<file path="src/rtl/dro_bank_scheduler_pkg.sv">
// +--------------------------------------------------------------------+
// | dro_sched_pkg : shared types and width helpers for the DRO bank     |
// | scheduler.                                           Revision: 1.0 |
// +--------------------------------------------------------------------+
`default_nettype none

package dro_sched_pkg;

   typedef enum logic {
      OP_SET  = 1'b0,
      OP_READ = 1'b1
   } op_e;

   typedef enum logic [1:0] {
      ST_IDLE    = 2'd0,
      ST_RD_WAIT = 2'd1,
      ST_RESP    = 2'd2
   } state_e;

   function automatic int addr_width(input int ncell);
      return (ncell > 1) ? $clog2(ncell) : 1;
   endfunction

   function automatic int id_width(input int nreq);
      return (nreq > 1) ? $clog2(nreq) : 1;
   endfunction

endpackage

`default_nettype wire

</file>
<file path="src/rtl/dro_bank_scheduler_rr_arbiter.sv">
// +--------------------------------------------------------------------+
// | rr_arbiter : one-hot round-robin grant starting at ptr.             |
// |                                                      Revision: 1.0 |
// +--------------------------------------------------------------------+
`default_nettype none

module rr_arbiter
   import dro_sched_pkg::*;
#(
   parameter  int NREQ = 2,
   localparam int IDW  = id_width(NREQ)
) (
   input  logic [NREQ-1:0] req,
   input  logic [IDW-1:0]  ptr,
   output logic [NREQ-1:0] grant
);

   logic found;

   // First pass covers ptr..NREQ-1, second pass wraps around to 0.
   always_comb begin
      grant = '0;
      found = 1'b0;
      for (int j = 0; j < NREQ; j++) begin
         if (!found && req[j] && (IDW'(j) >= ptr)) begin
            grant[j] = 1'b1;
            found    = 1'b1;
         end
      end
      for (int j = 0; j < NREQ; j++) begin
         if (!found && req[j]) begin
            grant[j] = 1'b1;
            found    = 1'b1;
         end
      end
   end

endmodule

`default_nettype wire

</file>
<file path="src/rtl/dro_bank_scheduler.sv">
// +--------------------------------------------------------------------+
// | dro_bank_scheduler : round-robin set/readout scheduler for a bank   |
// | of DRO cells with shadow-state consistency checking. Revision: 1.0  |
// +--------------------------------------------------------------------+
`default_nettype none

module dro_bank_scheduler
   import dro_sched_pkg::*;
#(
   parameter  int NREQ    = 2,
   parameter  int NCELL   = 4,
   parameter  int GAP_CYC = 2,
   parameter  int RD_LAT  = 3,
   localparam int AW      = addr_width(NCELL),
   localparam int IDW     = id_width(NREQ)
) (
   input  logic                 clk,
   input  logic                 reset,
   input  logic [NREQ-1:0]      req_valid,
   input  logic [NREQ-1:0]      req_op,
   input  logic [NREQ*AW-1:0]   req_addr,
   output logic [NREQ-1:0]      req_ready,
   output logic [NCELL-1:0]     set_tgl,
   output logic [NCELL-1:0]     rd_tgl,
   input  logic [NCELL-1:0]     dout_tgl,
   output logic                 rsp_valid,
   output logic [IDW-1:0]       rsp_id,
   output logic                 rsp_data,
   output logic                 err
);

   localparam int CDW  = $clog2(GAP_CYC + 1);
   localparam int CNTW = $clog2(RD_LAT + 1);
   localparam logic [CDW-1:0]  GAP_VAL = CDW'(GAP_CYC);
   localparam logic [CNTW-1:0] LAT_VAL = CNTW'(RD_LAT);

   state_e            state_q, state_d;
   logic [NCELL-1:0]  set_tgl_q, set_tgl_d;
   logic [NCELL-1:0]  rd_tgl_q, rd_tgl_d;
   logic [NCELL-1:0]  shadow_q, shadow_d;
   logic [NCELL-1:0]  known_q, known_d;
   logic [CDW-1:0]    cool_q [NCELL];
   logic [CDW-1:0]    cool_d [NCELL];
   logic [IDW-1:0]    rr_ptr_q, rr_ptr_d;
   logic [AW-1:0]     rd_cell_q, rd_cell_d;
   logic [IDW-1:0]    rd_id_q, rd_id_d;
   logic              snap_q, snap_d;
   logic [CNTW-1:0]   cnt_q, cnt_d;
   logic              rsp_valid_q, rsp_valid_d;
   logic [IDW-1:0]    rsp_id_q, rsp_id_d;
   logic              rsp_data_q, rsp_data_d;
   logic              err_q, err_d;
   logic [NCELL-1:0]  dout_prev_q;

   logic [AW-1:0]     addr_w [NREQ];
   logic [NREQ-1:0]   elig;
   logic [NREQ-1:0]   grant;
   logic [AW-1:0]     g_addr;
   logic              rsp_bit;

   // Reads only start from IDLE; writes are held off the cell under readout.
   for (genvar i = 0; i < NREQ; i++) begin : g_elig
      assign addr_w[i] = req_addr[i*AW +: AW];
      assign elig[i]   = req_valid[i] && (cool_q[addr_w[i]] == '0) &&
                         ((state_q == ST_IDLE) ||
                          ((req_op[i] == OP_SET) && (addr_w[i] != rd_cell_q)));
   end

   rr_arbiter #(.NREQ(NREQ)) u_arb (
      .req   (elig),
      .ptr   (rr_ptr_q),
      .grant (grant)
   );

   assign req_ready = reset ? '0 : grant;

   always_comb begin
      state_d     = state_q;
      set_tgl_d   = set_tgl_q;
      rd_tgl_d    = rd_tgl_q;
      shadow_d    = shadow_q;
      known_d     = known_q;
      rr_ptr_d    = rr_ptr_q;
      rd_cell_d   = rd_cell_q;
      rd_id_d     = rd_id_q;
      snap_d      = snap_q;
      cnt_d       = cnt_q;
      rsp_valid_d = 1'b0;
      rsp_id_d    = rsp_id_q;
      rsp_data_d  = rsp_data_q;
      err_d       = err_q;
      g_addr      = '0;
      rsp_bit     = dout_tgl[rd_cell_q] ^ snap_q;

      for (int c = 0; c < NCELL; c++) begin
         cool_d[c] = (cool_q[c] != '0) ? cool_q[c] - 1'b1 : cool_q[c];
      end

      for (int i = 0; i < NREQ; i++) begin
         if (grant[i]) begin
            g_addr         = addr_w[i];
            rr_ptr_d       = IDW'((i + 1) % NREQ);
            cool_d[g_addr] = GAP_VAL;
            if (req_op[i] == OP_SET) begin
               set_tgl_d[g_addr] = ~set_tgl_q[g_addr];
               shadow_d[g_addr]  = 1'b1;
               known_d[g_addr]   = 1'b1;
            end else begin
               rd_tgl_d[g_addr] = ~rd_tgl_q[g_addr];
               rd_cell_d        = g_addr;
               rd_id_d          = IDW'(i);
               snap_d           = dout_tgl[g_addr];
               cnt_d            = LAT_VAL;
               state_d          = ST_RD_WAIT;
            end
         end
      end

      case (state_q)
         ST_RD_WAIT: begin
            cnt_d = cnt_q - 1'b1;
            if (cnt_q == CNTW'(1)) begin
               state_d = ST_RESP;
            end
         end
         ST_RESP: begin
            rsp_valid_d = 1'b1;
            rsp_id_d    = rd_id_q;
            rsp_data_d  = rsp_bit;
            if (known_q[rd_cell_q] && (rsp_bit != shadow_q[rd_cell_q])) begin
               err_d = 1'b1;
            end
            shadow_d[rd_cell_q] = 1'b0;
            known_d[rd_cell_q]  = 1'b1;
            state_d             = ST_IDLE;
         end
         default: ;
      endcase

      // Output edges are only legal on the cell currently under readout.
      for (int c = 0; c < NCELL; c++) begin
         if ((dout_tgl[c] != dout_prev_q[c]) &&
             ((state_q == ST_IDLE) || (AW'(c) != rd_cell_q))) begin
            err_d = 1'b1;
         end
      end
   end

   always_ff @(posedge clk or posedge reset) begin
      if (reset) begin
         state_q     <= ST_IDLE;
         set_tgl_q   <= '0;
         rd_tgl_q    <= '0;
         shadow_q    <= '0;
         known_q     <= '0;
         rr_ptr_q    <= '0;
         rd_cell_q   <= '0;
         rd_id_q     <= '0;
         snap_q      <= 1'b0;
         cnt_q       <= '0;
         rsp_valid_q <= 1'b0;
         rsp_id_q    <= '0;
         rsp_data_q  <= 1'b0;
         err_q       <= 1'b0;
         for (int c = 0; c < NCELL; c++) begin
            cool_q[c] <= '0;
         end
      end else begin
         state_q     <= state_d;
         set_tgl_q   <= set_tgl_d;
         rd_tgl_q    <= rd_tgl_d;
         shadow_q    <= shadow_d;
         known_q     <= known_d;
         rr_ptr_q    <= rr_ptr_d;
         rd_cell_q   <= rd_cell_d;
         rd_id_q     <= rd_id_d;
         snap_q      <= snap_d;
         cnt_q       <= cnt_d;
         rsp_valid_q <= rsp_valid_d;
         rsp_id_q    <= rsp_id_d;
         rsp_data_q  <= rsp_data_d;
         err_q       <= err_d;
         for (int c = 0; c < NCELL; c++) begin
            cool_q[c] <= cool_d[c];
         end
      end
   end

   // Tracks the line level through reset so a held-high output is not an edge.
   always_ff @(posedge clk) begin
      dout_prev_q <= dout_tgl;
   end

   assign set_tgl   = set_tgl_q;
   assign rd_tgl    = rd_tgl_q;
   assign rsp_valid = rsp_valid_q;
   assign rsp_id    = rsp_id_q;
   assign rsp_data  = rsp_data_q;
   assign err       = err_q;

endmodule

`default_nettype wire
</file>
<file path="config.mk">
export PLATFORM = asap7
export DESIGN_NAME = dro_bank_scheduler
export DESIGN_NICKNAME = d
export VERILOG_FILES = /design/src/rtl/dro_bank_scheduler_pkg.sv /design/src/rtl/dro_bank_scheduler_rr_arbiter.sv /design/src/rtl/dro_bank_scheduler.sv
export SDC_FILE = /design/constraint.sdc
export NUM_CORES = 1
export LEC_CHECK = 0
export ABC_AREA = 1
export ABC_CLOCK_PERIOD_IN_PS = 454
export BUFFER_PORTS_ARGS = -buffer_cell BUFx2_ASAP7_75t_R
export CORE_ASPECT_RATIO = 0.7
export CORE_MARGIN = 1
export CORE_UTILIZATION = 65
export CORNER = BC
export DETAILED_ROUTE_END_ITERATION = 12
export MAX_ROUTING_LAYER = M5
export PLACE_DENSITY = 0.87
export REMOVE_ABC_BUFFERS = 1
export SYNTH_ARGS = -nofsm -noshare
export SYNTH_HDL_FRONTEND = slang
export SYNTH_SLANG_ARGS = --single-unit
</file>
<file path="constraint.sdc">
# times in ps, capacitances in fF
create_clock -name clk -period 454 [get_ports clk]
set_input_delay 22.7 -clock clk [delete_from_list [all_inputs] [get_ports clk]]
set_output_delay 22.7 -clock clk [all_outputs]
set_load 5 [all_outputs]
</file>
# [Word level (Yosys, flattened, before mapping)]
# Cells that the tools add are included.
[totals] reg_bits=41 latchBits=0 ramBits=0 rom_bits=0 in_bits=14 output_inout_bits=14 wordCells=212 memories=0
[classes] add_sub_neg=5 mul=0 div=0 n_lt_le_gt_ge=11 eq_ne=13 shift=0 mux=101 bitwise_logic=22 reduce_logical=41
[ops] operator="4-bit 2-to-1 mux" n=18
[ops] operator="2-bit 2-to-1 mux" n=25
[ops] operator="1-bit 2-to-1 mux" n=35
[ops] operator="4-bit OR" n=7
[ops] operator="1-bit logical AND" n=20
[ops] operator="1-bit binary-select mux with 2-bit select" n=9
[ops] operator="4-bit bitwise mux" n=4
[ops] operator="8-bit 2-to-1 mux" n=2
[ops] operator="4-bit AND" n=3
[ops] operator="4-bit NOT" n=3
[ops] operator="2-bit nonzero test" n=6
[ops] operator="5-bit nonzero test" n=2
[ops] operator="2-bit by 1-bit subtractor with 2-bit output (second input constant)" n=5
[ops] operator="2-bit by 3-bit < comparator with 1-bit output (second input constant)" n=3
[ops] operator="2-bit binary-select mux with 2-bit select" n=2
[ops] operator="2-bit demux with 2-bit select" n=2
[ops] operator="1-bit demux with 2-bit select" n=3
[ops] operator="2-bit by 1-bit greater-or-equal comparator with 1-bit output (second input constant)" n=3
[ops] operator="3-bit greater-or-equal comparator (second input constant)" n=2
[ops] operator="2-bit logical NOT" n=3
[ops] operator="1-bit logical OR" n=6
[ops] operator="3-bit by 1-bit < comparator with 1-bit output (second input constant)" n=2
[ops] operator="1-bit NOT" n=6
[ops] operator="2-bit NOT with 3-bit output" n=2
[ops] operator="other kinds (11)" n=20

# [Longest topological paths before layout]
# Gate-level depths: netlist of run 1.
[logic_depth] depth_word=21 mapped_depth=14 ltp_nobuf=13

# [Modules after synthesis]
# A second synthesis of run 1 with hierarchy kept.
[hier_totals] cells_unflattened=324 area_unflattened_um2=42.034
[by_module_without_submodules] module="dro_bank_scheduler" n_inst=1 cells_per_inst=319 area_per_inst_um2=41.640 seq_area_each_um2=15.192
[by_module_without_submodules] module="rr_arbiter" n_inst=1 cells_per_inst=5 area_per_inst_um2=0.394 seq_area_each_um2=0.000

# [Worst setup path before layout of run 1]
# OpenSTA, ideal clock, no wires.
[synth_path] kind="reg2reg" from="reg state_q[1]" to="reg snap_q" setup_time_ps=14.8 t_arrival_ps=215.8 required_time_ps=439.2 setup_slack_ps=223.3 path_stages_with_launch=11 n_path_buf=0 period_less_slack_ps=230.7 path_cell_list="DFFASRHQNx1 AND2x2 INVx1 NAND2x1 INVx1 NOR2x1 AOI21x1 NAND2x2 NAND2x2 OR2x2 NAND2x2"
[synth_via] elab_chain_len=15 elab_cells_between_ends=21 cone_classes="9 x mux; 12 x reduce/logical"
[synth_rtl] item="start: declaration" line="dro_bank_scheduler.sv:37" source="state_e state_q, state_d;"
[synth_rtl] item="start signal: assignment" line="dro_bank_scheduler.sv:169" source="state_q <= state_d;"
[synth_rtl] item="2-bit logical NOT *" line="dro_bank_scheduler.sv:65" source="((state_q == ST_IDLE) ||"
[synth_rtl] item="1-bit logical OR" line="dro_bank_scheduler.sv:65"
[synth_rtl] item="1-bit logical AND" line="dro_bank_scheduler.sv:64" source="assign elig[i] = req_valid[i] && (cool_q[addr_w[i]] == '0) &&"
[synth_rtl] item="1-bit logical AND" line="dro_bank_scheduler_rr_arbiter.sv:25" source="if (!found && req[j] && (IDW'(j) >= ptr)) begin"
[synth_rtl] item="1-bit 2-to-1 mux" line="dro_bank_scheduler_rr_arbiter.sv:25"
[synth_rtl] item="1-bit logical NOT" line="dro_bank_scheduler_rr_arbiter.sv:25"
[synth_rtl] item="1-bit logical AND" line="dro_bank_scheduler_rr_arbiter.sv:25"
[synth_rtl] item="1-bit 2-to-1 mux" line="dro_bank_scheduler_rr_arbiter.sv:25"
[synth_rtl] item="1-bit logical NOT" line="dro_bank_scheduler_rr_arbiter.sv:31" source="if (!found && req[j]) begin"
[synth_rtl] item="1-bit logical AND" line="dro_bank_scheduler_rr_arbiter.sv:31"
[synth_rtl] item="1-bit 2-to-1 mux" line="dro_bank_scheduler_rr_arbiter.sv:31"
[synth_rtl] item="1-bit logical NOT" line="dro_bank_scheduler_rr_arbiter.sv:31"
[synth_rtl] item="1-bit logical AND" line="dro_bank_scheduler_rr_arbiter.sv:31"
[synth_rtl] item="1-bit 2-to-1 mux" line="dro_bank_scheduler_rr_arbiter.sv:31"
[synth_rtl] item="1-bit 2-to-1 mux *" line="dro_bank_scheduler.sv:100" source="if (grant[i]) begin"
[synth_rtl] item="end signal: assignment" line="dro_bank_scheduler.sv:177" source="snap_q <= snap_d;"
[synth_rtl] item="end: declaration" line="dro_bank_scheduler.sv:47" source="logic snap_q, snap_d;"
# Mark *: on every way between the ends. The rest lies on a longest branch, timed or not.
# A chain may end at the register's enable or synchronous reset.

# [Final worst setup path of run 1]
[layout_path] from="reg rd_cell_q[1]" to="reg cnt_q[1]"
[layout_via] elab_chain_len=17 elab_cells_between_ends=25 cone_classes="2 x eq/ne; 10 x mux; 13 x reduce/logical"
[layout_rtl] item="start: declaration" line="dro_bank_scheduler.sv:45" source="logic [AW-1:0] rd_cell_q, rd_cell_d;"
[layout_rtl] item="start signal: assignment" line="dro_bank_scheduler.sv:175" source="rd_cell_q <= rd_cell_d;"
[layout_rtl] item="2-bit != test" line="dro_bank_scheduler.sv:66" source="((req_op[i] == OP_SET) && (addr_w[i] != rd_cell_q)));"
[layout_rtl] item="1-bit logical AND" line="dro_bank_scheduler.sv:66"
[layout_rtl] item="1-bit logical OR" line="dro_bank_scheduler.sv:65"
[layout_rtl] item="1-bit logical AND" line="dro_bank_scheduler.sv:64"
[layout_rtl] item="1-bit logical AND" line="dro_bank_scheduler_rr_arbiter.sv:25"
[layout_rtl] item="1-bit 2-to-1 mux" line="dro_bank_scheduler_rr_arbiter.sv:25"
[layout_rtl] item="1-bit logical NOT" line="dro_bank_scheduler_rr_arbiter.sv:25"
[layout_rtl] item="1-bit logical AND" line="dro_bank_scheduler_rr_arbiter.sv:25"
[layout_rtl] item="[2 not listed]"
[layout_rtl] item="1-bit logical AND" line="dro_bank_scheduler_rr_arbiter.sv:31"
[layout_rtl] item="1-bit 2-to-1 mux" line="dro_bank_scheduler_rr_arbiter.sv:31"
[layout_rtl] item="1-bit logical NOT" line="dro_bank_scheduler_rr_arbiter.sv:31"
[layout_rtl] item="1-bit logical AND" line="dro_bank_scheduler_rr_arbiter.sv:31"
[layout_rtl] item="1-bit 2-to-1 mux" line="dro_bank_scheduler_rr_arbiter.sv:31"
[layout_rtl] item="2-bit 2-to-1 mux *" line="dro_bank_scheduler.sv:100"
[layout_rtl] item="2-bit 2-to-1 mux *" line="dro_bank_scheduler.sv:119" source="case (state_q)"
[layout_rtl] item="net cnt_d[1]" line="dro_bank_scheduler.sv:48" source="logic [CNTW-1:0] cnt_q, cnt_d;"
[layout_rtl] item="end signal: assignment" line="dro_bank_scheduler.sv:178" source="cnt_q <= cnt_d;"
[layout_rtl] item="end: declaration" line="dro_bank_scheduler.sv:48"
# Mark *: on every way through the listed nets, which the timed path passes. The rest lies on a longest branch.

==> results of run 1 <==
[critical path: cells and delay by family, from the launching register on]
kind	cells	cell delay [ps]
xor gates and xnor gates	1	24
DFF	1	72
AOI/OAI and AO/OA	3	86
and+or+nand+nor	4	81
buffers and inverters	1	11
[cell usage after synthesis, drive strengths merged]
library cell,instances
NOR3,2
TIEHI,1
AOI21,13
XOR2,10
NAND3,19
XNOR2,2
OR4,1
AND3,1
INV,53
AND2,15
OR2,1
AO22,6
AOI211,1
OA21,9
AND5,1
AND4,1
DFFHQN,4
AOI22,4
NAND2,44
DFFASRHQN,37
OA22,2
AOI221,1
BUF,11
NOR2,48
AO21,13
AO221,6
OAI21,24
[cell families after synthesis]
group,Yosys count,synth area share [%]
XOR/XNOR,12,4.46
other,1,0.0985
buffers and inverters,64,8.43
AO/OA/AOI/OAI,79,20.9
AND/OR/NAND/NOR,133,31.9
flip-flops,41,34.2
[final timing paths]
path | start | to | slack [ps]
setup reg to reg | rd_cell_q[1] | cnt_q[1] | 164
hold reg to reg | shadow_q[2] | shadow_q[2] | 41
hold / removal | req_addr[2] | rd_cell_q[0] | 6
max in group asynchronous | reset | known_q[2] | 373
setup / recovery | rd_cell_q[1] | cnt_q[1] | 164
min in group asynchronous | reset | rr_ptr_q | 43
[per-stage QoR]
step,std cells,cell area (sq um)
floorplan,355,44.8
global placement,432,48.2
detailed placement,432,48.2
CTS,448,49.6
global route,448,49.6
finish,448,49.6
[power by group through the flow]
stage,combinational (uW),clock [uW],sequential (uW)
2_1_floorplan,350,0,244
3_5_place_dp,406,0,253
6_report,407,78.9,249
3_3_place_gp,402,0,252
4_1_cts,408,80.4,249
5_1_grt,425,83.5,252
[routing by layer]
| layer | up-vias | GRT usage, % | part of all wire (%) |
|---|---|---|---|
| M6 | 0 | - | 0 |
| M4 | 24 | 3.27 | 12 |
| M7 | - | - | 0 |
| M1 | 1150 | - | - |
| M3 | 201 | 16.4 | 46 |
| M2 | 1614 | 25.7 | 40 |
| M5 | 0 | 2.31 | 2.4 |
[cells in the final DEF (no fill, tap or decap), types with 2 or more instances in the layout]
master,count
AO22x1,6
NAND2x1,37
INVx1,43
NAND3x1,18
XOR2x2,8
INVx3,4
AND2x2,15
TIEHIx1,37
DFFASRHQNx1,37
NOR2x2,7
BUFx2,41
XOR2x1,2
OAI21x1,24
NOR3x1,2
INVx2,5
NOR2x1,41
OA22x2,2
DFFHQNx1,4
AOI21x1,13
AOI22x1,4
INVx4,2
OA21x2,9
AO21x1,13
AO221x1,6
NAND2x2,7
XNOR2x1,2
[state kept, by name, indices dropped and copies added (netlist names), 2 cells and up]
| signal | cells |
|---|---|
| cool_q | 8 |
| dout_prev_q | 4 |
| known_q | 4 |
| rd_tgl | 4 |
| set_tgl | 4 |
| shadow_q | 4 |
| cnt_q | 2 |
| rd_cell_q | 2 |
| state_q | 2 |
[final cells by class]
| type | instances | area [sq um] |
|---|---|---|
| clock buffers | 7 | 0.671 |
| repair buffers | 35 | 2.55 |
| tie cells | 37 | 1.62 |
| clock inverters | 1 | 0.0729 |
| fillers | 348 | 16.8 |
| inverters | 53 | 2.57 |
| well taps | 50 | 1.46 |
| flip-flops and latches | 41 | 15.2 |
| multi-input cells | 224 | 25.4 |
==> impl_metrics.ini, run 1 <==
[cells_and_area]
nets = 411
syn_to_final_growth_pct = 11.6
drive_above_1_share_pct = 25.9
n_antenna_cell = 0
final_util_pct = 74.7

[die]
core_area_sq_um = 66.3
die-area_sq_um = 106
ios = 28
rows = 25
fp.dieH_um = 8.92
start_util_pct = 67.0
die_w_um = 11.9

[timing]
hold_viol = 0
fin_crit_sh_pct = 64.0
finalSetupViolCount = 0
tightest_slew_ps = 233
max-slew-margin-rel_pct = 27.1
rsz0062_at_grt = false
slew_viol_final = 0
min_period_ps = 290
setup_tns_ps = 0
worst_slack_ps = 164
fin_skew_ps = 4.30
whs_ps = 6.14
fmax_mhz = 3440

[detailed_routing]
drc = 0
m2Wirelength_um = 315
ant_nets = 0
wl_m4_um = 95
wirelength_um = 789
via_count = 2989
routedWlPerCell_um = 1.76
drt_iter0_markers = 70
viasPerCell = 6.67
drt_first_pass_iters = 4
wl_m3_um = 359

[placed_design]
post-place-ws_ps = 167
gp_congestion = 0.631
port_buffers = 27
hpwl_um = 625

[pwr]
p_switching_uw = 343
power.leakage_uw = 0.0255
p_comb_share_pct = 55.4
internal_power_uw = 392
switching_share_pct = 46.7
power_per_cell_area_nw_per_um2 = 14800
fin_total_pwr_uw = 735
p_clk_share_pct = 10.7
p_seq_share_pct = 33.9
ir_drop_v = 0.00530

[flow_run]
drv_cap = 0

[grt]
grt_usage_pct = 12.6
grt-ovfl-total = 0
grt_pass1_vias = 2635
grt_max_degree = 38
grt_pass1_wl_mm = 1.28

[clocking]
clk_latency_ps = 41
cts.clk_slew.worst_paths_ps = 28
ctsResizeCount = 0
h-tree-depth = 2
clock_sinks = 41
cts_hold_buf = 8
cts_root_buf = BUFx2
cts_max_path_buffers = 2
tritoncts = built
cts_buffers = 5
post-cts-setup-buffers = 0

[logic_synthesis]
synth.area.top_cells = DFFASRHQNx1 (32%), NOR2x1 (8.1%), NAND2x1 (7.3%), NAND3x1 (6.5%), OAI21x1 (6.3%)
seq_area_frac_synth_pct = 34.2
synth-seq-cells = 41
synth_cell_types = 37
syn_inst = 330
yosysWarnings = 1
yosysTopAreaCell = DFFASRHQNx1
synth_area_sq_um = 44.4
yosysTopAreaCellShare_pct = 31.6
avgSynthCellArea_sq_um = 0.135

[setup_path]
critical_path_arrival_ps = 317
path_cells = XOR2x1 > NAND2x1 > AOI21x1 > NOR2x2 > AOI21x1 > NAND2x1 > NAND2x2 > INVx3 > AOI22x1
critPathKind = flop to flop
cp-end-kind = flop
crit_fanout = 14
worst_path_max_delay_cell = DFFASRHQNx1
r2r_cells = 9
crit_path_max_incr_delay_ps = 72
cp.required_ps = 481
start_kind = flop

[min_path]
hp-class = primary input to flop
hold_depth = 3

[outcome]
status = complete, no violations
Power figures use the tool's default switching activity.
==> run 2: changes to the inputs <==
--- a/config.mk
+++ b/config.mk
@@ -5,16 +5,16 @@
 export SDC_FILE = /design/constraint.sdc
 export NUM_CORES = 1
 export LEC_CHECK = 0
-export ABC_AREA = 1
-export ABC_CLOCK_PERIOD_IN_PS = 454
+export ABC_AREA = 0
+export ABC_CLOCK_PERIOD_IN_PS = 297
 export BUFFER_PORTS_ARGS = -buffer_cell BUFx2_ASAP7_75t_R
 export CORE_ASPECT_RATIO = 0.7
 export CORE_MARGIN = 1
-export CORE_UTILIZATION = 65
+export CORE_UTILIZATION = 60
 export CORNER = BC
 export DETAILED_ROUTE_END_ITERATION = 12
 export MAX_ROUTING_LAYER = M5
-export PLACE_DENSITY = 0.87
+export PLACE_DENSITY = 0.82
 export REMOVE_ABC_BUFFERS = 1
 export SYNTH_ARGS = -nofsm -noshare
 export SYNTH_HDL_FRONTEND = slang
==> constraint.sdc (replaced) <==
# times in ps, capacitances in fF
create_clock -name clk -period 297 [get_ports clk]
set_input_delay 14.85 -clock clk [delete_from_list [all_inputs] [get_ports clk]]
set_output_delay 14.85 -clock clk [all_outputs]
set_load 5 [all_outputs]
==> run 2 against run 1 <==
Via count is 10% lower. Routed wire length fell by 7.4%. Combinational power is 46% higher. Flip-flop and latch count is the same. Final cell count fell by 12%. Register-to-register slack worse by 120 ps. Area after synthesis shrank 15%. Sequential power rose by 51%. Clock power increased by 33%. Critical path type is now flop to output port.
==> impl_metrics.ini, run 2 <==
[outcome]
status = complete, no violations

[setup_path]
crit_fanout = 12
critical_path_arrival_ps = 265
start_kind = flop
critPathLaunch = cool_q[6]
r2r_start = cool_q[6]
cp.required_ps = 282
critPathKind = flop to output port
cp-end-kind = output port

[clocking]
ctsResizeCount = 0
clk_latency_ps = 40
cts_max_path_buffers = 2
h-tree-depth = 2
cts_root_buf = BUFx2
cts.clk_slew.worst_paths_ps = 28
post-cts-setup-buffers = 0
clock_sinks = 41
cts_buffers = 5
tritoncts = built

[die]
core_area_sq_um = 61.2
fp.dieH_um = 8.64
die_w_um = 11.5
start_util_pct = 61.6
ios = 28
rows = 24
die-area_sq_um = 99.1

[timing]
setup_tns_ps = 0
fmax_mhz = 3570
finalSetupViolCount = 0
slew_viol_final = 0
max-slew-margin-rel_pct = 62.7
tightest_slew_ps = 119
min_period_ps = 280
fin_skew_ps = 4.22
hold_viol = 0
rsz0062_at_grt = false
worst_slack_ps = 17.0
fin_crit_sh_pct = 94.3

[placed_design]
post-place-ws_ps = 48.4
hpwl_um = 545
port_buffers = 27
gp_congestion = 0.629

[cells_and_area]
largest_reg_flops = 8
final_common_cell = INVx1
n_antenna_cell = 0
final_cell_mix = INVx1 (48), BUFx2 (43), DFFASRHQNx1 (37), TIEHIx1 (37), AND2x2 (29)
drive_above_1_share_pct = 36.0
syn_to_final_growth_pct = 14.5
nets = 360
largest-register = cool_q
fillerInstances = 327

[logic_synthesis]
synthArstFlopShare_pct = 90.2
synth_area_sq_um = 37.7
synth-seq-cells = 41
synth_cell_types = 37
seq_area_frac_synth_pct = 40.2
yosys-top-cells-count = INVx1 (48), DFFASRHQNx1 (37), AND2x2 (29)
yosysWarnings = 1
synth.area.top_cells = DFFASRHQNx1 (37%), AND2x2 (6.7%), INVx1 (5.6%), NAND2x1 (4.4%), XNOR2x2 (3.8%)
yosysTopAreaCellShare_pct = 37.2
avgSynthCellArea_sq_um = 0.138
synthFlopType = DFFASRHQNx1
synth_most_common_cell = INVx1
yosysTopAreaCell = DFFASRHQNx1
syn_inst = 273

[grt]
grt-ovfl-total = 0
grt_pass1_wl_mm = 1.20
grt_max_degree = 40
m3_usage_pct = 16.5
grt_pass1_vias = 2460
grt_usage_pct = 12.1
gr-usage-m4_pct = 2.51
grt_busiest_layer = M2
grt_use_m2_pct = 24.8

[detailed_routing]
wirelength_um = 731
ant_nets = 0
routedWlPerCell_um = 1.85
via_count = 2689
drc = 0
drt_first_pass_iters = 4
viasPerCell = 6.81
drt_iter0_markers = 74

[pwr]
power.leakage_uw = 0.0224
power_per_cell_area_nw_per_um2 = 24900
fin_total_pwr_uw = 1070
ir_drop_v = 0.00561

[min_path]
hp-class = primary input to asynchronous set/reset pin

[flow_run]
drv_cap = 0
[run 2: per-stage QoR]
step	util (%)	cells	hold WS (ps)	area (sq um)
6_report	70.6	395	0.756	43.2
5_1_grt	70.6	395	1.66	43.2
4_1_cts	70.6	395	2.74	43.2
3_5_place_dp	68.4	377	19.7	41.9
3_3_place_gp	68.4	377	19.4	41.9
2_1_floorplan	-	298	5.65	38.2
[run 2: cell families (layout without fill, tap and decap cells)]
group | Yosys count | count (layout) | share of synthesized area (%)
other | 1 | 37 | 0.116
and+or+nand+nor | 87 | 87 | 21.0
AOI/OAI and AO/OA | 67 | 67 | 22.4
buffers and inverters | 60 | 98 | 8.88
xor gates and xnor gates | 17 | 17 | 7.38
DFF | 41 | 41 | 40.2
[run 2: what timing repair did]
item | 4_1_cts | 5_1_grt
hold endpoints to repair | 6 | 0
endpoints found under the setup margin | 0 | 0
hold buffers | 10 | 0
[run 2: layout make-up]
type	count	area (sq um)	share of cell area (%)
Multi-Input combinational cell	171	19.2	44.3
Sequential cell	41	15.2	35.1
Timing Repair Buffer	41	3.05	7.05
Inverter	49	2.19	5.06
Tie cell	37	1.62	3.74
Tap cell	48	1.40	3.24
Clock buffer	7	0.554	1.28
Clock inverter	1	0.0729	0.169
[run 2: path summary, 6_finish.rpt]
check	endpoint	slack, ps	depth (start not counted)
setup / recovery	req_ready[1]	17	6
hold / removal	rr_ptr_q	0.8	4
setup reg to reg	set_tgl[3]	47	6
hold reg to reg	rd_tgl[0]	40	1
max in group asynchronous	rd_cell_q[0]	255	4
min in group clk	dout_prev_q[0]	3	3
[run 2: power breakdown]
group	internal, uW	switching (uW)	total [uW]
sequential	312	65.0	377
combinational	290	302	593
clock	37.0	68.2	105
total	639	435	1070
[run 2: metal layers]
layer	share of wire (%)	vias up	routed length, um
M7	0	-	0
M3	44	196	324
M6	0	0	0
M5	1.5	0	11
M1	-	1022	-
M2	42	1453	309
M4	12	18	85
[run 2: critical path: stages, from the launching register on]
cell and delay, ps:
DFFASRHQNx1 51, NAND2x1 16, AOI22x1 20, AND3x1 26, AOI211x1 55, AND2x2 33
BUFx2 20
